This run uses the IHP SG13G2 PDK with a modified .lib file. The gates' delay, capacitance and power values were changed, so the results differ from those of the original IHP SG13G2. The other PDK files (.lef, .gds, wire RC) are unchanged.

### src/rtl/pa_mean_ctrl.sv
// Frame-mean sequencer: sums a framed sample stream, launches sum/count on the
// shared divider and reports the quotient (or a timeout) as the frame mean.
module pa_mean_ctrl #(
    parameter int SIZE_DATA   = 32,
    parameter int SIZE_CNT    = 16,
    parameter int TIMEOUT_CYC = 64
) (
    input  logic                 i_clk,
    input  logic                 i_rst_n,
    input  logic                 i_clear,
    input  logic                 i_valid,
    input  logic [SIZE_DATA-1:0] i_data,
    input  logic                 i_last,
    output logic                 o_ready,
    output logic                 o_div_start,
    output logic [SIZE_DATA-1:0] o_div_dividend,
    output logic [SIZE_DATA-1:0] o_div_divisor,
    input  logic [SIZE_DATA-1:0] i_div_quotient,
    input  logic                 i_div_done,
    output logic [SIZE_DATA-1:0] o_mean,
    output logic                 o_mean_valid,
    output logic                 o_err_ovf,
    output logic                 o_err_to,
    output logic                 o_busy,
    output logic [1:0]           o_dbg_state
);

    typedef enum logic [1:0] {
        ST_ACC   = 2'd0,
        ST_START = 2'd1,
        ST_WAIT  = 2'd2
    } state_t;

    localparam int TO_W = (TIMEOUT_CYC > 2) ? $clog2(TIMEOUT_CYC) : 1;
    localparam logic [TO_W-1:0] TO_LAST = TO_W'(TIMEOUT_CYC - 1);
    // Counter value whose accept brings cnt to its all-ones limit.
    localparam logic [SIZE_CNT-1:0] CNT_CLOSE = {{(SIZE_CNT-1){1'b1}}, 1'b0};

    state_t               state;
    state_t               state_nxt;
    logic [SIZE_DATA-1:0] sum;
    logic [SIZE_CNT-1:0]  cnt;
    logic                 ovf_frame;
    logic [TO_W-1:0]      to_cnt;
    logic [SIZE_DATA:0]   sum_ext;
    logic                 accept;
    logic                 closing;
    logic                 leave_wait;

    // Handshake: a sample transfers on a rising edge where i_valid and o_ready
    // are both high; o_ready is only high in ACC and never while i_clear is set.
    always_comb begin
        state_nxt   = state;
        o_ready     = 1'b0;
        o_div_start = 1'b0;
        accept      = 1'b0;
        closing     = 1'b0;
        leave_wait  = 1'b0;
        sum_ext     = {1'b0, sum} + {1'b0, i_data};
        case (state)
            ST_ACC: begin
                o_ready = ~i_clear;
                accept  = i_valid & ~i_clear;
                closing = accept & (i_last | (cnt == CNT_CLOSE));
                if (closing) begin
                    state_nxt = ST_START;
                end
            end
            ST_START: begin
                o_div_start = ~i_clear;
                state_nxt   = ST_WAIT;
            end
            ST_WAIT: begin
                leave_wait = i_div_done | (to_cnt == TO_LAST);
                if (leave_wait) begin
                    state_nxt = ST_ACC;
                end
            end
            default: state_nxt = ST_ACC;
        endcase
        if (i_clear) begin
            state_nxt = ST_ACC;
        end
    end

    always_ff @(posedge i_clk or negedge i_rst_n) begin
        if (!i_rst_n) begin
            state <= ST_ACC;
        end else begin
            state <= state_nxt;
        end
    end

    // Frame accumulation; everything is wiped on the way back into ACC.
    always_ff @(posedge i_clk or negedge i_rst_n) begin
        if (!i_rst_n) begin
            sum       <= '0;
            cnt       <= '0;
            ovf_frame <= 1'b0;
            to_cnt    <= '0;
        end else if (i_clear || (state != ST_ACC && state_nxt == ST_ACC)) begin
            sum       <= '0;
            cnt       <= '0;
            ovf_frame <= 1'b0;
            to_cnt    <= '0;
        end else if (accept) begin
            sum       <= sum_ext[SIZE_DATA-1:0];
            cnt       <= cnt + SIZE_CNT'(1);
            ovf_frame <= ovf_frame | sum_ext[SIZE_DATA];
        end else if (state == ST_WAIT) begin
            to_cnt    <= to_cnt + TO_W'(1);
        end
    end

    // Result reporting: done wins over timeout; an abort reports nothing.
    always_ff @(posedge i_clk or negedge i_rst_n) begin
        if (!i_rst_n) begin
            o_mean       <= '0;
            o_mean_valid <= 1'b0;
            o_err_ovf    <= 1'b0;
            o_err_to     <= 1'b0;
        end else begin
            o_mean_valid <= 1'b0;
            if (state == ST_WAIT && !i_clear) begin
                if (i_div_done) begin
                    o_mean       <= i_div_quotient;
                    o_err_ovf    <= ovf_frame;
                    o_err_to     <= 1'b0;
                    o_mean_valid <= 1'b1;
                end else if (to_cnt == TO_LAST) begin
                    o_err_ovf    <= ovf_frame;
                    o_err_to     <= 1'b1;
                    o_mean_valid <= 1'b1;
                end
            end
        end
    end

    assign o_div_dividend = sum;
    assign o_div_divisor  = SIZE_DATA'(cnt);
    assign o_busy         = (state != ST_ACC);
    assign o_dbg_state    = state;

endmodule
### config.mk
export PLATFORM = ihp-sg13g2
export DESIGN_NAME = pa_mean_ctrl
export DESIGN_NICKNAME = d
export VERILOG_FILES = /design/src/rtl/pa_mean_ctrl.sv
export SDC_FILE = /design/constraint.sdc
export NUM_CORES = 1
export LEC_CHECK = 0
export ABC_AREA = 1
export BUFFER_PORTS_ARGS = -buffer_cell sg13g2_buf_4
export CORE_MARGIN = 24
export CORE_UTILIZATION = 30
export CTS_CLUSTER_SIZE = 5
export DETAILED_ROUTE_END_ITERATION = 6
export HOLD_SLACK_MARGIN = 0.1
export LIB_FILES = /design/modified/sg13g2_stdcell_typ_1p20V_25C.lib
export SLEW_MARGIN = 20
export SYNTH_ARGS = -nofsm -noshare
export SYNTH_HDL_FRONTEND = slang
export SYNTH_SLANG_ARGS = --single-unit
### constraint.sdc
create_clock -name i_clk -period 4.7 [get_ports i_clk]
set_input_delay 0.235 -clock i_clk [delete_from_list [all_inputs] [get_ports i_clk]]
set_output_delay 0.235 -clock i_clk [all_outputs]
set_load 0.02 [all_outputs]
### ihp-sg13g2_excerpts/config.mk
# From ihp-sg13g2/config.mk (excerpt)
# A value set with ?= is a default, which the design's own settings replace.
export DONT_USE_CELLS += \
sg13g2_lgcp_1 \
sg13g2_sighold \
sg13g2_slgcp_1 \
sg13g2_dfrbp_2
export IO_PLACER_V ?= Metal2
export IO_PLACER_H ?= Metal3
export CORE_MARGIN ?= 17.5
export PLACE_DENSITY ?= 0.65
export MIN_ROUTING_LAYER    ?= Metal2
export MAX_ROUTING_LAYER    ?= Metal5
### ihp-sg13g2_excerpts/tech.lef
# From ihp-sg13g2/lef/sg13g2_tech.lef (excerpt)
LAYER Metal1
  TYPE ROUTING ;
  DIRECTION HORIZONTAL ;
  PITCH 0.42 ;
  WIDTH 0.16 ;
END Metal1
LAYER Metal2
  TYPE ROUTING ;
  DIRECTION VERTICAL ;
  PITCH 0.48 ;
  WIDTH 0.20 ;
END Metal2
LAYER Metal3
  TYPE ROUTING ;
  DIRECTION HORIZONTAL ;
  PITCH 0.42 ;
  WIDTH 0.20 ;
END Metal3
LAYER Metal4
  TYPE ROUTING ;
  DIRECTION VERTICAL ;
  PITCH 0.48 ;
  WIDTH 0.20 ;
END Metal4
LAYER Metal5
  TYPE ROUTING ;
  DIRECTION HORIZONTAL ;
  PITCH 0.42 ;
  WIDTH 0.20 ;
END Metal5
# From ihp-sg13g2/lef/sg13g2_stdcell.lef (excerpt)
SITE CoreSite
  CLASS CORE ;
  SIZE 0.48 BY 3.78 ;
END CoreSite
### ihp-sg13g2_excerpts/setRC.tcl
# From ihp-sg13g2/setRC.tcl (excerpt)
# Resistance in kohm and capacitance in pF, per um of wire. Final timing uses extracted values instead.
set_layer_rc -layer Metal2 -resistance 2.53519E-03 -capacitance 1.69121E-04
set_layer_rc -layer Metal3 -resistance 1.54329E-03 -capacitance 1.82832E-04
set_layer_rc -layer Metal4 -resistance 6.31424E-04 -capacitance 1.66454E-04
set_layer_rc -layer Metal5 -resistance 6.84051E-04 -capacitance 8.57431E-05
set_wire_rc -signal -resistance 2.07259E-03 -capacitance 1.73072E-04
set_wire_rc -clock -resistance 2.48603E-03 -capacitance 1.44812E-04
### ihp-sg13g2_excerpts/modified/cells.lib
/* modified .lib (not the original values) */
/* Excerpt of the modified library that the flow read. It holds, for a selection of cell families,
   the type with the most instances after synthesis of run 1. Some cells of the worst setup path
   after synthesis of run 1 are included. Some of that path's arcs have their delay table, with only
   the index points near the path's slews and loads. Where several tables fit an arc's edges, the
   slowest sets its delay; tables that set no delay on this path are left out. The other tables are
   samples, cut to their first index points. Everything else is left out. */
/* /design/modified/sg13g2_stdcell_typ_1p20V_25C.lib (modified) */
library (sg13g2_stdcell_typ_1p20V_25C) {
  delay_model : table_lookup;
  capacitive_load_unit (1,pf);
  leakage_power_unit : "1pW";
  time_unit : "1ns";
  voltage_unit : "1V";
  input_threshold_pct_fall : 50;
  input_threshold_pct_rise : 50;
  nom_voltage : 1.2;
  output_threshold_pct_fall : 50;
  output_threshold_pct_rise : 50;
  slew_lower_threshold_pct_fall : 20;
  slew_lower_threshold_pct_rise : 20;
  slew_upper_threshold_pct_fall : 80;
  slew_upper_threshold_pct_rise : 80;
  power_lut_template (POWER_7x7ds1) {
    variable_1 : input_transition_time;
    variable_2 : total_output_net_capacitance;
  }
  lu_table_template (TIMING_DELAY_7x7ds1) {
    variable_1 : input_net_transition;
    variable_2 : total_output_net_capacitance;
  }
  power_lut_template (passive_POWER_7x1ds1) {
    variable_1 : input_transition_time;
  }
  cell (sg13g2_a21o_2) {
    area : 14.5152;
    pin (X) {
      direction : "output";
      function : "((A1*A2)+B1)";
      timing () {
        related_pin : "A1";
        timing_sense : positive_unate;
        timing_type : combinational;
        when : "!B1";
        cell_rise (TIMING_DELAY_7x7ds1) {
          index_1 ("0.0186, 0.0966, 0.174");
          index_2 ("0.001, 0.0468");
          values ( \
            "0.0561425, 0.106432", \
            "0.0806072, 0.13128", \
            "0.098332, 0.149937" \
          );
        }
      }
    }
    pin (A1) {
      direction : "input";
      capacitance : 0.00359443;
    }
    pin (A2) {
      direction : "input";
      capacitance : 0.00358655;
    }
    pin (B1) {
      direction : "input";
      capacitance : 0.00340818;
    }
  }
  cell (sg13g2_a21oi_1) {
    area : 9.072;
    cell_leakage_power : 116.767;
    pin (Y) {
      direction : "output";
      function : "!((A1*A2)+B1)";
    }
    pin (A1) {
      direction : "input";
      capacitance : 0.00373726;
    }
    pin (A2) {
      direction : "input";
      capacitance : 0.00378137;
    }
    pin (B1) {
      direction : "input";
      capacitance : 0.00356908;
    }
  }
  cell (sg13g2_and2_1) {
    area : 9.072;
    cell_leakage_power : 114.216;
    pin (X) {
      direction : "output";
      function : "(A*B)";
      timing () {
        related_pin : "A";
        timing_sense : positive_unate;
        timing_type : combinational;
        cell_rise (TIMING_DELAY_7x7ds1) {
          index_1 ("0.0186, 0.0966");
          index_2 ("0.001, 0.0234");
          values ( \
            "0.0649715, 0.13238", \
            "0.0965175, 0.16488" \
          );
        }
      }
    }
    pin (A) {
      direction : "input";
      capacitance : 0.00350873;
    }
    pin (B) {
      direction : "input";
      capacitance : 0.00349985;
    }
  }
  cell (sg13g2_buf_1) {
    area : 7.2576;
    cell_leakage_power : 66.1902;
    pin (X) {
      direction : "output";
      function : "A";
      timing () {
        related_pin : "A";
        timing_sense : positive_unate;
        timing_type : combinational;
        cell_rise (TIMING_DELAY_7x7ds1) {
          index_1 ("0.0186, 0.0966");
          index_2 ("0.001, 0.0234");
          values ( \
            "0.05318, 0.123387", \
            "0.0887825, 0.159674" \
          );
        }
      }
    }
    pin (A) {
      direction : "input";
      capacitance : 0.00212759;
    }
  }
  cell (sg13g2_dfrbpq_1) {
    area : 48.9888;
    cell_leakage_power : 306.31;
    pin (Q) {
      direction : "output";
      function : "IQ";
      timing () {
        related_pin : "CLK";
        timing_sense : non_unate;
        timing_type : rising_edge;
        cell_rise (TIMING_DELAY_7x7ds1) {
          index_1 ("0.0186, 0.0966, 0.174");
          index_2 ("0.001, 0.0234, 0.039, 0.0648");
          values ( \
            "0.175069, 0.248143, 0.296657, 0.377151", \
            "0.217149, 0.290866, 0.33951, 0.419604", \
            "0.245898, 0.31948, 0.368112, 0.448193" \
          );
        }
      }
    }
    pin (CLK) {
      direction : "input";
      capacitance : 0.00285277;
      internal_power () {
        rise_power (passive_POWER_7x1ds1) {
          index_1 ("0.0186, 0.0966");
          values ( \
            "0.0107154, 0.0103407" \
          );
        }
      }
    }
    pin (D) {
      direction : "input";
      capacitance : 0.00146221;
    }
    pin (RESET_B) {
      direction : "input";
      capacitance : 0.00523926;
    }
    ff (IQ,IQN) {
      clear : "RESET_B'";
      clocked_on : "CLK";
      next_state : "D";
    }
  }
  cell (sg13g2_inv_1) {
    area : 5.4432;
    cell_leakage_power : 39.692;
    pin (Y) {
      direction : "output";
      function : "!(A)";
      internal_power () {
        related_pin : "A";
        rise_power (POWER_7x7ds1) {
          index_1 ("0.0186, 0.0966");
          index_2 ("0.001, 0.0234");
          values ( \
            "0.00124506, 0.00160107", \
            "0.00124469, 0.0014029" \
          );
        }
      }
    }
    pin (A) {
      direction : "input";
      capacitance : 0.00407178;
    }
  }
  cell (sg13g2_inv_2) {
    area : 7.2576;
    pin (Y) {
      direction : "output";
      function : "!(A)";
      timing () {
        related_pin : "A";
        timing_sense : negative_unate;
        timing_type : combinational;
        cell_rise (TIMING_DELAY_7x7ds1) {
          index_1 ("0.0186, 0.0966");
          index_2 ("0.001, 0.0468, 0.078");
          values ( \
            "0.0169877, 0.080087, 0.121172", \
            "0.0319803, 0.12038, 0.163112" \
          );
        }
      }
    }
    pin (A) {
      direction : "input";
      capacitance : 0.00805833;
    }
  }
  cell (sg13g2_mux2_1) {
    area : 18.144;
    cell_leakage_power : 167.511;
    pin (X) {
      direction : "output";
      function : "(!S*A0)+(S*A1)";
      timing () {
        related_pin : "A0";
        timing_sense : positive_unate;
        timing_type : combinational;
        cell_rise (TIMING_DELAY_7x7ds1) {
          index_1 ("0.0186, 0.0966, 0.174");
          index_2 ("0.001, 0.0234, 0.039");
          values ( \
            "0.0824283, 0.156109, 0.202423", \
            "0.119481, 0.193509, 0.239924", \
            "0.144695, 0.219655, 0.266219" \
          );
        }
      }
    }
    pin (A0) {
      direction : "input";
      capacitance : 0.00300299;
    }
    pin (A1) {
      direction : "input";
      capacitance : 0.00311538;
    }
    pin (S) {
      direction : "input";
      capacitance : 0.00545433;
    }
  }
  cell (sg13g2_nand2_1) {
    area : 7.2576;
    cell_leakage_power : 54.4346;
    pin (Y) {
      direction : "output";
      function : "!(A*B)";
    }
    pin (A) {
      direction : "input";
      capacitance : 0.00294365;
    }
    pin (B) {
      direction : "input";
      capacitance : 0.00303768;
    }
  }
  cell (sg13g2_nand3_1) {
    area : 9.072;
    pin (Y) {
      direction : "output";
      function : "!(A*B*C)";
      timing () {
        related_pin : "A";
        timing_sense : negative_unate;
        timing_type : combinational;
        cell_fall (TIMING_DELAY_7x7ds1) {
          index_1 ("0.0966, 0.174, 0.3294");
          index_2 ("0.001, 0.0234");
          values ( \
            "0.0694206, 0.217081", \
            "0.0856332, 0.252329", \
            "0.108146, 0.311207" \
          );
        }
      }
    }
    pin (A) {
      direction : "input";
      capacitance : 0.00293737;
    }
    pin (B) {
      direction : "input";
      capacitance : 0.00306968;
    }
    pin (C) {
      direction : "input";
      capacitance : 0.00303875;
    }
  }
  cell (sg13g2_nor2_1) {
    area : 7.2576;
    cell_leakage_power : 96.1913;
    pin (Y) {
      direction : "output";
      function : "!(A+B)";
      timing () {
        related_pin : "A";
        timing_sense : negative_unate;
        timing_type : combinational;
        cell_rise (TIMING_DELAY_7x7ds1) {
          index_1 ("0.0186, 0.0966");
          index_2 ("0.001, 0.0234");
          values ( \
            "0.0482401, 0.198855", \
            "0.0754522, 0.234646" \
          );
        }
      }
      internal_power () {
        related_pin : "B";
        rise_power (POWER_7x7ds1) {
          index_1 ("0.0186, 0.0966");
          index_2 ("0.001, 0.0234, 0.039");
          values ( \
            "0.00246908, 0.0029309, 0.00293367", \
            "0.00237688, 0.00265092, 0.00269018" \
          );
        }
      }
    }
    pin (A) {
      direction : "input";
      capacitance : 0.00434817;
    }
    pin (B) {
      direction : "input";
      capacitance : 0.00417426;
    }
  }
  cell (sg13g2_o21ai_1) {
    area : 9.072;
    cell_leakage_power : 70.9184;
    pin (Y) {
      direction : "output";
      function : "!((A1+A2)*B1)";
      timing () {
        related_pin : "A2";
        timing_sense : negative_unate;
        timing_type : combinational;
        cell_rise (TIMING_DELAY_7x7ds1) {
          index_1 ("0.0186, 0.0966");
          index_2 ("0.001, 0.0234");
          values ( \
            "0.0508809, 0.188237", \
            "0.0764707, 0.219233" \
          );
        }
      }
    }
    pin (A1) {
      direction : "input";
      capacitance : 0.00330412;
    }
    pin (A2) {
      direction : "input";
      capacitance : 0.00327379;
    }
    pin (B1) {
      direction : "input";
      capacitance : 0.00314544;
    }
  }
  cell (sg13g2_tielo) {
    area : 7.2576;
    cell_leakage_power : 33.5518;
    pin (L_LO) {
      direction : "output";
      function : "0";
    }
  }
  cell (sg13g2_xnor2_1) {
    area : 14.5152;
    cell_leakage_power : 188.924;
    pin (Y) {
      direction : "output";
      function : "!(A^B)";
      timing () {
        related_pin : "A";
        timing_sense : non_unate;
        timing_type : combinational;
        cell_rise (TIMING_DELAY_7x7ds1) {
          index_1 ("0.0186, 0.0966");
          index_2 ("0.001, 0.0234, 0.039");
          values ( \
            "0.041885, 0.14354, 0.212787", \
            "0.0630921, 0.168309, 0.237837" \
          );
        }
      }
    }
    pin (A) {
      direction : "input";
      capacitance : 0.00758942;
    }
    pin (B) {
      direction : "input";
      capacitance : 0.00686922;
    }
  }
}
# results with the modified .lib
Yosys cells after proc, flatten, opt, wreduce, memory -nomap -nowiden --
Cells that the tools add are included.
Storage, ports and cells: bits in registers 92, logic and storage cells 59
Operators by class: add/sub/neg operators 3, eq/ne operators 5, muxes and demuxes 23, bitwise gates (word level) 6, reductions and logical operators 13
Operators with widths (count):
- 2-to-1 mux 32 bit | 2
- adder 32 x 32 -> 33 bit | 1
- 2-to-1 mux 16 bit | 2
- 2-to-1 mux 6 bit | 3
- adder 16 x 1 -> 16 bit, second input constant | 1
- == test 16 bit, second input constant | 1
- 2-to-1 mux 1 bit | 12
- nonzero test 2 bit | 4
- adder 6 x 1 -> 6 bit, second input constant | 1
- == test 6 bit, second input constant | 1
- 2-to-1 mux 2 bit | 3
- one-hot mux 2 bit (3 select lines) | 1
- AND reduction 2 bit | 3
- logical NOT 2 bit | 2
- OR 1 bit | 3
- bitwise AND 1 bit | 2
- == test 2 x 1 -> 1 bit, second input constant | 1
- == test 2 bit, second input constant | 1
- logical AND 1 bit | 2
- != test 2 x 1 -> 1 bit, second input constant | 1
- logical NOT 1 bit | 1
- logical OR 1 bit | 1
- inverter 1 bit | 1

Longest topological paths before layout --
Gate-level depths: netlist of run 1.
depth in word-level cells 11, mapped depth 27, mapped depth without buffers 27

Worst setup path after synthesis of run 1 --
OpenSTA, ideal clock, no wires.
kind reg2reg, from register sum[0], in the netlist o_div_dividend[0], to register sum[31], in the netlist o_div_dividend[31], library setup time 129 ps, arrival time 2150 ps, required time 4571 ps, setup slack 2422 ps, stages on the path, launching flop included 27, path buffers 0, period minus slack after synthesis 2278 ps, cell sequence dfrbpq_1 > nand2_2 > inv_2 > a21o_2 > a21oi_2 > a21oi_2 > inv_2 > a21oi_2 > nand2_2 > a21oi_2 > a21oi_2 > o21ai_1 > a21oi_2 > o21ai_1 > a21oi_2 > o21ai_1 > a21oi_2 > o21ai_1 > a21oi_2 > o21ai_1 > nand3_1 > a21oi_2 > inv_2 > a21oi_2 > a21oi_2 > a21oi_2 > inv_2
On the way: longest elaborated chain between the ends 3
Ends and longest elaborated chain:
- from (decl) | line 41 | logic [SIZE_DATA-1:0] sum;
- from (signal assigned) | line 107 | sum <= sum_ext[SIZE_DATA-1:0];
- adder 32 x 32 -> 33 bit | line 59 | sum_ext = {1'b0, sum} + {1'b0, i_data};
- 2-to-1 mux 32 bit | line 106 | end else if (accept) begin
- 2-to-1 mux 32 bit | line 101 | end else if (i_clear || (state != ST_ACC && state_nxt == ST_ACC)) begin
No other way between the ends. The select of a mux whose other input is x is not followed. A chain may end at the register's enable or synchronous reset.

Final worst setup path of run 1 --
from register state[1], in the netlist o_dbg_state[1], to register sum[17], in the netlist o_div_dividend[17]
On the way: longest elaborated chain between the ends 7
Ends and longest elaborated chain:
- from (decl) | line 39 | state_t state;
- from (signal assigned) | line 90 | state <= state_nxt;
- == test 2 bit (tied with other cells)
- one-hot mux 2 bit (3 select lines) | line 60 | case (state)
- 2-to-1 mux 2 bit | line 81 | if (i_clear) begin
- logical NOT 2 bit | line 101
- logical AND 1 bit | line 101
- logical OR 1 bit | line 101
- 2-to-1 mux 32 bit / nonzero test 2 bit (equally long branches)
Parallel ways exist; a longest one is shown, timed or not.

Use of the excerpt's cells after synthesis of run 1 --
Instances and area:
- inv_1 | count 132, area of all instances 718.5 µm²
- nor2_1 | count 97, area of all instances 704.0 µm²
- dfrbpq_1 | count 92, area of all instances 4507.0 µm²
- nand2_1 | count 67, area of all instances 486.3 µm²
- o21ai_1 | count 56, area of all instances 508.0 µm²
- a21oi_1 | count 34, area of all instances 308.4 µm²
- mux2_1 | count 33, area of all instances 598.8 µm²
- buf_1 | count 26, area of all instances 188.7 µm²
- xnor2_1 | count 11, area of all instances 159.7 µm²
- and2_1 | count 5, area of all instances 45.4 µm²
- nand3_1 | count 4, area of all instances 36.3 µm²
- inv_2 | count 4, area of all instances 29.0 µm²
- a21o_2 | count 1, area of all instances 14.5 µm²
- tielo | count 1, area of all instances 7.3 µm²
- types not in the excerpt (14) | count 94, area of all instances 1057.0 µm²
- all cells | count 657, area of all instances 9368.8 µm²

Cell delays on the worst setup path before layout of run 1 --
OpenSTA, ideal clock, no wires.
Launch: kind reg2reg, clock arrival at the launching flip-flop 0.0000 ns
Arc by arc:
- dfrbpq_1 | timing arc CLK -> Q, edge in and out rise -> rise, input slew 0.0000 ns, output load 0.0370 pF, arc delay 0.2804 ns
- nand2_2 | timing arc B -> Y, edge in and out rise -> fall, input slew 0.1767 ns, output load 0.0079 pF, arc delay 0.0909 ns
- inv_2 | timing arc A -> Y, edge in and out fall -> rise, input slew 0.0535 ns, output load 0.0112 pF, arc delay 0.0403 ns
- a21o_2 | timing arc A1 -> X, edge in and out rise -> rise, input slew 0.0344 ns, output load 0.0142 pF, arc delay 0.0756 ns
- a21oi_2 | timing arc A1 -> Y, edge in and out rise -> fall, input slew 0.0304 ns, output load 0.0141 pF, arc delay 0.0447 ns
- a21oi_2 | timing arc A1 -> Y, edge in and out fall -> rise, input slew 0.0452 ns, output load 0.0181 pF, arc delay 0.0669 ns
- inv_2 | timing arc A -> Y, edge in and out rise -> fall, input slew 0.0688 ns, output load 0.0073 pF, arc delay 0.0363 ns
- a21oi_2 | timing arc A1 -> Y, edge in and out fall -> rise, input slew 0.0247 ns, output load 0.0132 pF, arc delay 0.0525 ns
- nand2_2 | timing arc A -> Y, edge in and out rise -> fall, input slew 0.0580 ns, output load 0.0102 pF, arc delay 0.0606 ns
- a21oi_2 | timing arc A1 -> Y, edge in and out fall -> rise, input slew 0.0490 ns, output load 0.0144 pF, arc delay 0.0604 ns
- a21oi_2 | timing arc A1 -> Y, edge in and out rise -> fall, input slew 0.0600 ns, output load 0.0101 pF, arc delay 0.0465 ns
- o21ai_1 | timing arc A2 -> Y, edge in and out fall -> rise, input slew 0.0365 ns, output load 0.0144 pF, arc delay 0.1397 ns
- [... 3 more ...]
- o21ai_1 | timing arc A2 -> Y, edge in and out fall -> rise, input slew 0.0454 ns, output load 0.0140 pF, arc delay 0.1407 ns
- a21oi_2 | timing arc A1 -> Y, edge in and out rise -> fall, input slew 0.1513 ns, output load 0.0101 pF, arc delay 0.0654 ns
- o21ai_1 | timing arc A2 -> Y, edge in and out fall -> rise, input slew 0.0457 ns, output load 0.0140 pF, arc delay 0.1408 ns
- a21oi_2 | timing arc A1 -> Y, edge in and out rise -> fall, input slew 0.1514 ns, output load 0.0101 pF, arc delay 0.0654 ns
- o21ai_1 | timing arc A2 -> Y, edge in and out fall -> rise, input slew 0.0457 ns, output load 0.0088 pF, arc delay 0.1083 ns
- nand3_1 | timing arc A -> Y, edge in and out rise -> fall, input slew 0.1086 ns, output load 0.0073 pF, arc delay 0.1141 ns
- a21oi_2 | timing arc A1 -> Y, edge in and out fall -> rise, input slew 0.1029 ns, output load 0.0117 pF, arc delay 0.0663 ns
- inv_2 | timing arc A -> Y, edge in and out rise -> fall, input slew 0.0508 ns, output load 0.0102 pF, arc delay 0.0357 ns
- a21oi_2 | timing arc A1 -> Y, edge in and out fall -> rise, input slew 0.0258 ns, output load 0.0071 pF, arc delay 0.0411 ns
- a21oi_2 | timing arc A1 -> Y, edge in and out rise -> fall, input slew 0.0431 ns, output load 0.0073 pF, arc delay 0.0382 ns
- a21oi_2 | timing arc A1 -> Y, edge in and out fall -> rise, input slew 0.0350 ns, output load 0.0082 pF, arc delay 0.0452 ns
- inv_2 | timing arc A -> Y, edge in and out rise -> fall, input slew 0.0402 ns, output load 0.0015 pF, arc delay 0.0215 ns
End of the path: arrival time 2.1495 ns, required time 4.5714 ns, setup slack 2.4218 ns

# results with the modified .lib
==> results of run 1 <==
## report_power, final
part,switching (mW),internal [mW],total (mW)
registers,0.0669,1.19,1.26
logic,0.316,0.308,0.624
clock network,0.243,0.641,0.884
## layer usage
layer,track usage [%],vias to the layer above,wire length [um]
Metal5,0,-,0
Metal1,-,2570,-
Metal2,17.1,2182,13900
Metal4,0.0776,0,397
Metal3,8.42,58,8790
## state kept, by name (all words and copies together), names as in the netlist
| name | flops |
|---|---|
| o_err_to | 1 |
| to_cnt | 6 |
| o_mean_valid | 1 |
| ovf_frame | 1 |
| o_div_dividend | 32 |
| o_err_ovf | 1 |
| o_dbg_state | 2 |
| o_mean | 32 |
| cnt | 16 |
## worst max-delay path: stages (launching register included)
cell,delay [ns]
dfrbpq_1,0.23
inv_1,0.06
nor3_1,0.27
inv_1,0.08
nor3_1,0.31
nor2_1,0.28
nor2_1,0.40
buf_1,0.26
buf_1,0.23
buf_1,0.25
nand2_1,0.09
o21ai_1,0.04
## layout by cell type, fill, tap and decap left out, types with 13 or more instances in the layout
cell type,n
mux2_1,33
buf_4,157
dlygate4sd3_1,31
buf_16,16
buf_1,30
nand2_1,67
nor2_1,97
nor2b_1,13
dfrbpq_1,92
tielo,16
a21oi_2,20
a22oi_1,21
o21ai_1,56
a21oi_1,34
inv_1,132
## cell families (layout without fill, tap and decap cells)
logic type	after synthesis	count (layout)	synth area share [%]
and+or+nand+nor	220	220	18.5
other	1	16	0.0775
buffers and inverters	164	375	10.2
muxes	33	33	6.39
AOI/OAI and AO/OA	133	133	14.6
DFF	92	92	48.1
xor gates and xnor gates	14	14	2.17
## Yosys cell counts (8+ instances only)
library cell and number:
inv_1 132, buf_1 26, nand2b_1 8, a21oi_1 34, nor3_1 12, xnor2_1 11
nor2b_1 13, a21oi_2 20, dfrbpq_1 92, nor2_1 97, nand2_1 67, o21ai_1 56
a22oi_1 21, mux2_1 33
## worst max-delay path by stage
stage | cells after the start | to | slack (ns)
4_1_cts | 11 | o_div_dividend[17]$_DFFE_PN0P_ | 1.99
2_1_floorplan | 26 | o_div_dividend[31]$_DFFE_PN0P_ | 2.42
6_report | 11 | o_div_dividend[17]$_DFFE_PN0P_ | 2.04
3_5_place_dp | 11 | o_div_dividend[17]$_DFFE_PN0P_ | 2.00
3_3_place_gp | 11 | o_div_dividend[17]$_DFFE_PN0P_ | 2.05
5_1_grt | 11 | o_div_dividend[3]$_DFFE_PN0P_ | 1.77
## layout make-up
cell class | instances | area (um2) | area share [%]
tie cells | 16 | 116 | 0.890
multi-input cells | 400 | 3900 | 29.8
clock buffers | 21 | 786 | 6.02
repair buffers | 218 | 3000 | 23.0
inverters | 136 | 748 | 5.73
flip-flops and latches | 92 | 4510 | 34.5
==> flow_summary.toml, run 1 <==
[critical_path]
end_kind = "flip-flop"
cp.arrival_ns = 2.83
worstReg2RegStart = "o_dbg_state[1]$_DFF_PN0_"
worstPathRequired_ns = 4.87
rr_endpoint = "o_div_dividend[17]$_DFFE_PN0P_"
reg2reg_depth = 11
r2r_slack_ns = 2.04
start_kind = "flip-flop"
crit_fanout = 8
worstSetupPathType = "flip-flop to flip-flop"
crit_start = "o_dbg_state[1]$_DFF_PN0_"

[floorplan]
rows = 46
die_h_um = 225
die_x_um = 225
pin_count = 174
initial_core_util_pct = 30.5
fp.coreArea_um2 = 30700
fp.dieArea_um2 = 50500
tap_cells = 0

[timing]
fin_crit_sh_pct = 56.6
rsz0062_at_grt = "no"
maxSlewHeadroom_pct = 84.2
final_hold_viol_count = 0
hold_slack_ns = 0.138
fmax_mhz = 376
finClkSkew_ns = 0.00373
tns_ns = 0
drv_fanout = 1
worstMarginPinSlew_ns = 0.397
worst_slack_ns = 2.04
slew_viol_final = 0
fin_crit_ns = 2.66
setup_viol = 0

[clocking]
cts_resized = 0
clk_pin_slew_worst_paths_ns = 0.03
cts_buffer_depth = 2
postCtsSetupRepairBufs = 0
hold_buffers = 23
root_buffer = "buf_8"
clock_latency_ns = 0.31
clock-sinks = 92
cts.htree.levels = 4
cts-buffers-inserted = 17
cts_tree = "done"

[final_layout]
layout.nets = 951
antenna_cells = 0
drive_gt1_share_pct = 23.6
finalNonFillerCells = 883
fillCellCount = 1875
stdcell_area_um2 = 13100
postLayoutCoreUtil_pct = 42.5
area.growth.synth_to_final_pct = 39.3

[routing]
ant_nets = 0
wl_per_cell_um = 26.1
post-route-drc-count = 0
drt_iter0_drc = 223
vias_per_cell = 5.45
first_pass_iters = 4
routed_wirelength_um = 23100
vias = 4810

[run_status]
outcome = "finished with violations"
violations = "max-fanout violations"

[synthesis]
syn_inst = 657
synth-main-ff-cell = "dfrbpq_1"
ys_seq_area_share_pct = 48.1
synth_top_area_cell = "dfrbpq_1"
synthTopCellsByArea = "dfrbpq_1, inv_1, nor2_1"
yosysWarnings = 1
ys_seq_elements = 92
avgSynthCellArea_um2 = 14.3
yosysUniqueCellTypes = 28
synth_top_area_share_pct = 48.1
netlist_area_um2 = 9370

[placed_design]
dp_hpwl_um = 19000
place_congestion = 0.510
port-buffer-count = 157
place_inst = 831
place_ws_ns = 2.00
placed_cell_area_um2 = 11800

[power]
power.density_nw_per_um2 = 212
leakage_nw = 715
ir_drop_uv = 3420
total_power_mw = 2.77

[global_routing]
grt.total_usage_pct = 6.15
grt_pass1_vias = 4942
grt_pass1_wl_um = 35100
grt_max_degree = 17
antenna_found_initial = 0
gr-total-overflow = 0

[hold_path]
min_path_type = "primary input to flip-flop"
whs_endpoint = "o_mean[10]$_DFFE_PN0P_"
min_from = "i_div_quotient[10]"
hold-path-cell-count = 2

[flow_run]
max_cap_viol_count = 0
Note: power is estimated with default switching activity, not from simulation.
==> run 2: changes to the inputs <==
==> constraint.sdc (replaced) <==
create_clock -name i_clk -period 2.34 [get_ports i_clk]
set_input_delay 0.117 -clock i_clk [delete_from_list [all_inputs] [get_ports i_clk]]
set_output_delay 0.117 -clock i_clk [all_outputs]
set_load 0.02 [all_outputs]
# results with the modified .lib
==> run 2 against run 1 <==
Net effect:
- final area rose by 3.1%
- critical path depth rose by 13
- wire length up 1.9%
- fmax is 18% higher
- first-iteration DRC count increased by 4.5%
- highest routed layer unchanged
- largest power group unchanged
- utilization rose by 1.3 points
- cell count grew 4.9%
- worst hold slack improved by 0.0067 ns
- die area unchanged
- power up 100%
- the run still ends with max-fanout violations unresolved
- sequential cell count stayed put
==> flow_summary.toml, run 2 (synthesized netlist as in run 1, its figures left out) <==
[clocking]
clock_latency_ns = 0.32
cts.htree.levels = 4
clock-sinks = 92
cts_buffer_depth = 2
cts_tree = "done"
clk_pin_slew_worst_paths_ns = 0.03
cts-buffers-inserted = 17
root_buffer = "buf_8"

[critical_path]
crit_start = "o_div_dividend[2]$_DFFE_PN0P_"
end_kind = "flip-flop"
crit_fanout = 4
worstReg2RegStart = "o_div_dividend[2]$_DFFE_PN0P_"
start_kind = "flip-flop"
reg2reg_depth = 24
worstPathRequired_ns = 2.53
rr_endpoint = "o_div_dividend[31]$_DFFE_PN0P_"
worstSetupPathType = "flip-flop to flip-flop"
cp.arrival_ns = 2.45
r2r_slack_ns = 0.09

[placed_design]
dp_hpwl_um = 18900
place_inst = 843
port-buffer-count = 157
place_congestion = 0.510
place_ws_ns = -0.0237

[final_layout]
fillCellCount = 1889
area.growth.synth_to_final_pct = 43.6
multi_input_area_um2 = 3910
drive_gt1_share_pct = 23.7
final-seq-area_um2 = 4510
layout.nets = 994
antenna_cells = 0
finalNonFillerCells = 926
mostFrequentLayoutCells = "buf_4, inv_1, nor2_1"
mostFrequentLayoutCell = "buf_4"

[timing]
fin_crit_ns = 2.25
fin_crit_sh_pct = 96.3
rsz0062_at_grt = "yes"
maxSlewHeadroom_pct = 87.1
drv_fanout = 1
worstMarginPinSlew_ns = 0.325
worst_slack_ns = 0.0857
final_hold_viol_count = 0
finClkSkew_ns = 0.0107
slew_viol_final = 0
setup_viol = 0
fmax_mhz = 444

[hold_path]
whs_endpoint = "o_div_dividend[2]$_DFFE_PN0P_"
min_from = "i_data[2]"
hold-path-cell-count = 5
min_path_type = "primary input to flip-flop"

[floorplan]
tap_cells = 0
rows = 46
initial_core_util_pct = 30.5
die_h_um = 225
fp.dieArea_um2 = 50500
pin_count = 174
die_x_um = 225
fp.coreArea_um2 = 30700

[global_routing]
grt_pass1_vias = 4981
grt.total_usage_pct = 6.16
grt_max_degree = 17
antenna_found_initial = 0
gr-total-overflow = 0
grt_pass1_wl_um = 35000

[run_status]
violations = "max-fanout violations"
outcome = "finished with violations"

[routing]
first_pass_iters = 4
vias_per_cell = 5.32
drt_iter0_drc = 233
routed_wirelength_um = 23500
wl_per_cell_um = 25.4
ant_nets = 0
post-route-drc-count = 0
vias = 4930

[flow_run]
max_cap_viol_count = 0

[power]
ir_drop_uv = 4260
total_power_mw = 5.61
power.density_nw_per_um2 = 417
leakage_nw = 699
==> run 2: changes by cell type in the layout (fill, tap and decap cells not counted), sizes merged <==
cell and delta:
buf +36, dlygate4sd3 +7
==> run 2: worst max-delay path by stage <==
stage | to | slack [ns] | cells after the start
floorplan | o_div_dividend[31]$_DFFE_PN0P_ | 0.06 | 26
global placement | o_div_dividend[31]$_DFFE_PN0P_ | 0.05 | 26
detailed placement | o_div_dividend[31]$_DFFE_PN0P_ | -0.02 | 24
CTS | o_div_dividend[31]$_DFFE_PN0P_ | 0.004 | 24
global route | o_div_dividend[30]$_DFFE_PN0P_ | -0.10 | 24
finish | o_div_dividend[31]$_DFFE_PN0P_ | 0.09 | 24
==> run 2: through the flow <==
| stage | utilization [%] | TNS (ns) | hold WS (ns) | area [um2] |
|---|---|---|---|---|
| after CTS | 43.2 | 0 | 0.118 | 13300 |
| after floorplan | - | 0 | 0.185 | 9480 |
| after global placement | 38.6 | 0 | 0.274 | 11900 |
| after detailed placement | 38.6 | -0.0237 | 0.277 | 11900 |
| final | 43.8 | 0 | 0.144 | 13500 |
| after global routing | 43.8 | -0.403 | 0.147 | 13500 |
==> run 2: critical path, stage by stage, from the launching register on <==
cell and delay (ns):
dfrbpq_2 0.22, xor2_1 0.15, a21oi_2 0.07, a21oi_2 0.08, inv_2 0.04, a21oi_2 0.05
nand2_2 0.07, a21oi_2 0.06, a21oi_2 0.05, o21ai_1 0.13, a21oi_2 0.07, o21ai_1 0.15
a21oi_2 0.07, o21ai_1 0.12, a21oi_2 0.06, o21ai_1 0.14, a21oi_2 0.06, o21ai_1 0.14
nand3_1 0.13, a21oi_2 0.08, inv_2 0.04, a21oi_2 0.05, a21oi_2 0.04, a21oi_2 0.05
inv_2 0.02
==> run 2: area by class of cell <==
class / count / area share (%)
tie cells: 16 / 0.863
inverters: 136 / 5.57
flip-flops and latches: 92 / 33.5
repair buffers: 261 / 25.2
clock buffers: 21 / 5.84
multi-input cells: 400 / 29.1
==> run 2: what timing repair did <==
item                                    4_1_cts  5_1_grt
setup buffers                                 1       24
endpoints found under the setup margin        1        6
hold endpoints to repair                     39        0
hold buffers                                 38        0
pin swaps                                     2       22
resized for setup                             0        7
==> run 2: routing by layer <==
metal	routed length, um	GRT usage (%)
Metal5	0	0
Metal4	368	0
Metal3	9080	8.83
Metal2	14100	16.7
==> run 2: power breakdown <==
part | switching [mW] | total [mW] | internal, mW
Sequential | 0.129 | 2.52 | 2.39
Combinational | 0.658 | 1.32 | 0.661
Clock | 0.483 | 1.77 | 1.29
==> run 3: changes to the inputs <==
--- a/config.mk
+++ b/config.mk
@@ -7,6 +7,7 @@
 export LEC_CHECK = 0
 export ABC_AREA = 1
 export BUFFER_PORTS_ARGS = -buffer_cell sg13g2_buf_4
+export CORE_ASPECT_RATIO = 1.2
 export CORE_MARGIN = 24
 export CORE_UTILIZATION = 30
 export CTS_CLUSTER_SIZE = 5
# results with the modified .lib
==> run 3 against run 2 <==
Net effect:
- the run still ends with max-fanout violations unresolved
- register-to-register slack better by 0.05 ns
- clock power about the same
- count of clock-buffer cells in the layout unchanged
==> flow_summary.toml, run 3 (synthesized netlist as in run 1, its figures left out) <==
[run_status]
outcome = "finished with violations"
violations = "max-fanout violations"

[global_routing]
gr-total-overflow = 0
grt_pass1_wl_um = 35100
grt_pass1_vias = 5071
grt.total_usage_pct = 6.18
antenna_found_initial = 0
grt_max_degree = 17

[floorplan]
tap_cells = 0
pin_count = 174
initial_core_util_pct = 30.7
rows = 50
fp.dieArea_um2 = 50600
fp.coreArea_um2 = 30500
die_x_um = 209
die_h_um = 242

[timing]
drv_fanout = 1
finClkSkew_ns = 0.0111
fin_crit_ns = 2.20
setup_viol = 0
final_hold_viol_count = 0
slew_viol_final = 0
maxSlewHeadroom_pct = 87.9
worstMarginPinSlew_ns = 0.304
fin_crit_sh_pct = 94.1
rsz0062_at_grt = "yes"
fmax_mhz = 454

[final_layout]
finalNonFillerCells = 920
fillCellCount = 1847
area.growth.synth_to_final_pct = 43.3
multi_input_area_um2 = 3920
stdcell_area_um2 = 13400
mostFrequentLayoutCells = "buf_4, inv_1, nor2_1"
antenna_cells = 0
layout.nets = 988
drive_gt1_share_pct = 24.1
mostFrequentLayoutCell = "buf_4"
final-seq-area_um2 = 4510

[critical_path]
worstReg2RegStart = "o_div_dividend[2]$_DFFE_PN0P_"
crit_start = "o_div_dividend[2]$_DFFE_PN0P_"
end_kind = "flip-flop"
cpMostUsedCell = "a21oi_2"
crit_fanout = 3
worstPathRequired_ns = 2.53
start_kind = "flip-flop"
cp.arrival_ns = 2.39
max_stage_delay_ns = 0.22
critPathSlowestCell = "dfrbpq_2"
worstSetupPathType = "flip-flop to flip-flop"

[routing]
first_pass_iters = 4
route.metal4.wl_um = 403
routed_wirelength_um = 23300
wl_metal2_um = 13600
vias_per_cell = 5.29
ant_nets = 0
wl_metal3_um = 9320
drt_iter0_drc = 250
post-route-drc-count = 0
vias = 4865
wl_per_cell_um = 25.4

[placed_design]
dp_hpwl_um = 18800
place_congestion = 0.538
place_inst = 840
port-buffer-count = 157
placed_cell_area_um2 = 11800

[hold_path]
min_from = "i_data[2]"
min_path_type = "primary input to flip-flop"

[power]
ir_drop_uv = 6830
combPwrFrac_pct = 23.3
seqPwrFrac_pct = 45.0
netSwitchingPower_mw = 1.26
total_power_mw = 5.61
p_clk_share_pct = 31.7
power.density_nw_per_um2 = 418
leakage_nw = 695
p_int_mw = 4.34
switching_share_pct = 22.5

[clocking]
cts_buffer_depth = 2
cts-buffers-inserted = 17
clk_pin_slew_worst_paths_ns = 0.03
cts_tree = "done"
clock-sinks = 92
cts.htree.levels = 4
root_buffer = "buf_8"
clock_latency_ns = 0.32

[flow_run]
max_cap_viol_count = 0
run 3: layout make-up:
class                           count  share of cell area [%]
Clock buffer                       21                    5.85
Inverter                          136                    5.59
Multi-Input combinational cell    400                    29.2
Sequential cell                    92                    33.6
Tie cell                           16                   0.865
Timing Repair Buffer              255                    24.9
run 3: worst paths after layout:
check,cells after the start,to,slack (ns)
hold reg to reg,2,to_cnt[5]$_DFFE_PN0P_,0.31
min in group asynchronous,2,cnt[0]$_DFFE_PN0P_,0.46
max in group asynchronous,5,o_mean[2]$_DFFE_PN0P_,1.14
hold / removal,5,o_div_dividend[2]$_DFFE_PN0P_,0.14
setup / recovery,26,o_div_dividend[30]$_DFFE_PN0P_,0.14
setup reg to reg,26,o_div_dividend[30]$_DFFE_PN0P_,0.14
run 3: power by group through the flow:
stage                     Sequential, mW  Combinational (mW)  Clock (mW)
after global routing                2.55                1.42        1.88
after floorplan                     2.65               0.511           0
final                               2.52                1.31        1.78
after CTS                           2.52                1.29        1.81
after global placement              2.54                1.22           0
after detailed placement            2.54                1.23           0
run 3: per-layer routing:
layer   vias up  GRT usage, %  part of all wire (%)
Metal1     2648             -                     -
Metal2     2161          16.5                    58
Metal3       56          9.12                    40
Metal4        0             0                   1.7
Metal5        -             0                     0
run 3: stage by stage:
stage	setup WS, ns	utilization, %	hold slack [ns]	TNS, ns
2_1_floorplan	0.0618	-	0.185	0
3_5_place_dp	-0.0183	38.8	0.277	-0.0183
4_1_cts	0.00350	43.5	0.101	0
6_report	0.137	44.0	0.141	0
3_3_place_gp	0.0445	38.8	0.274	0
5_1_grt	-0.0520	44.0	0.132	-0.122
run 3: worst max-delay path, delay by kind of cell, from the launching register on:
kind	cells	cell delay [ns]
DFF	1	0.22
buffers and inverters	3	0.14
xor gates and xnor gates	1	0.14
AOI/OAI and AO/OA	17	1.31
and+or+nand+nor	5	0.27
run 3: timing repair:
| item | CTS | global route |
|---|---|---|
| hold buffers | 38 | 0 |
| hold endpoints to repair | 39 | 0 |
| pin swaps | 3 | 26 |
| resized for setup | 0 | 11 |
| endpoints found under the setup margin | 2 | 7 |
| setup buffers | 2 | 19 |
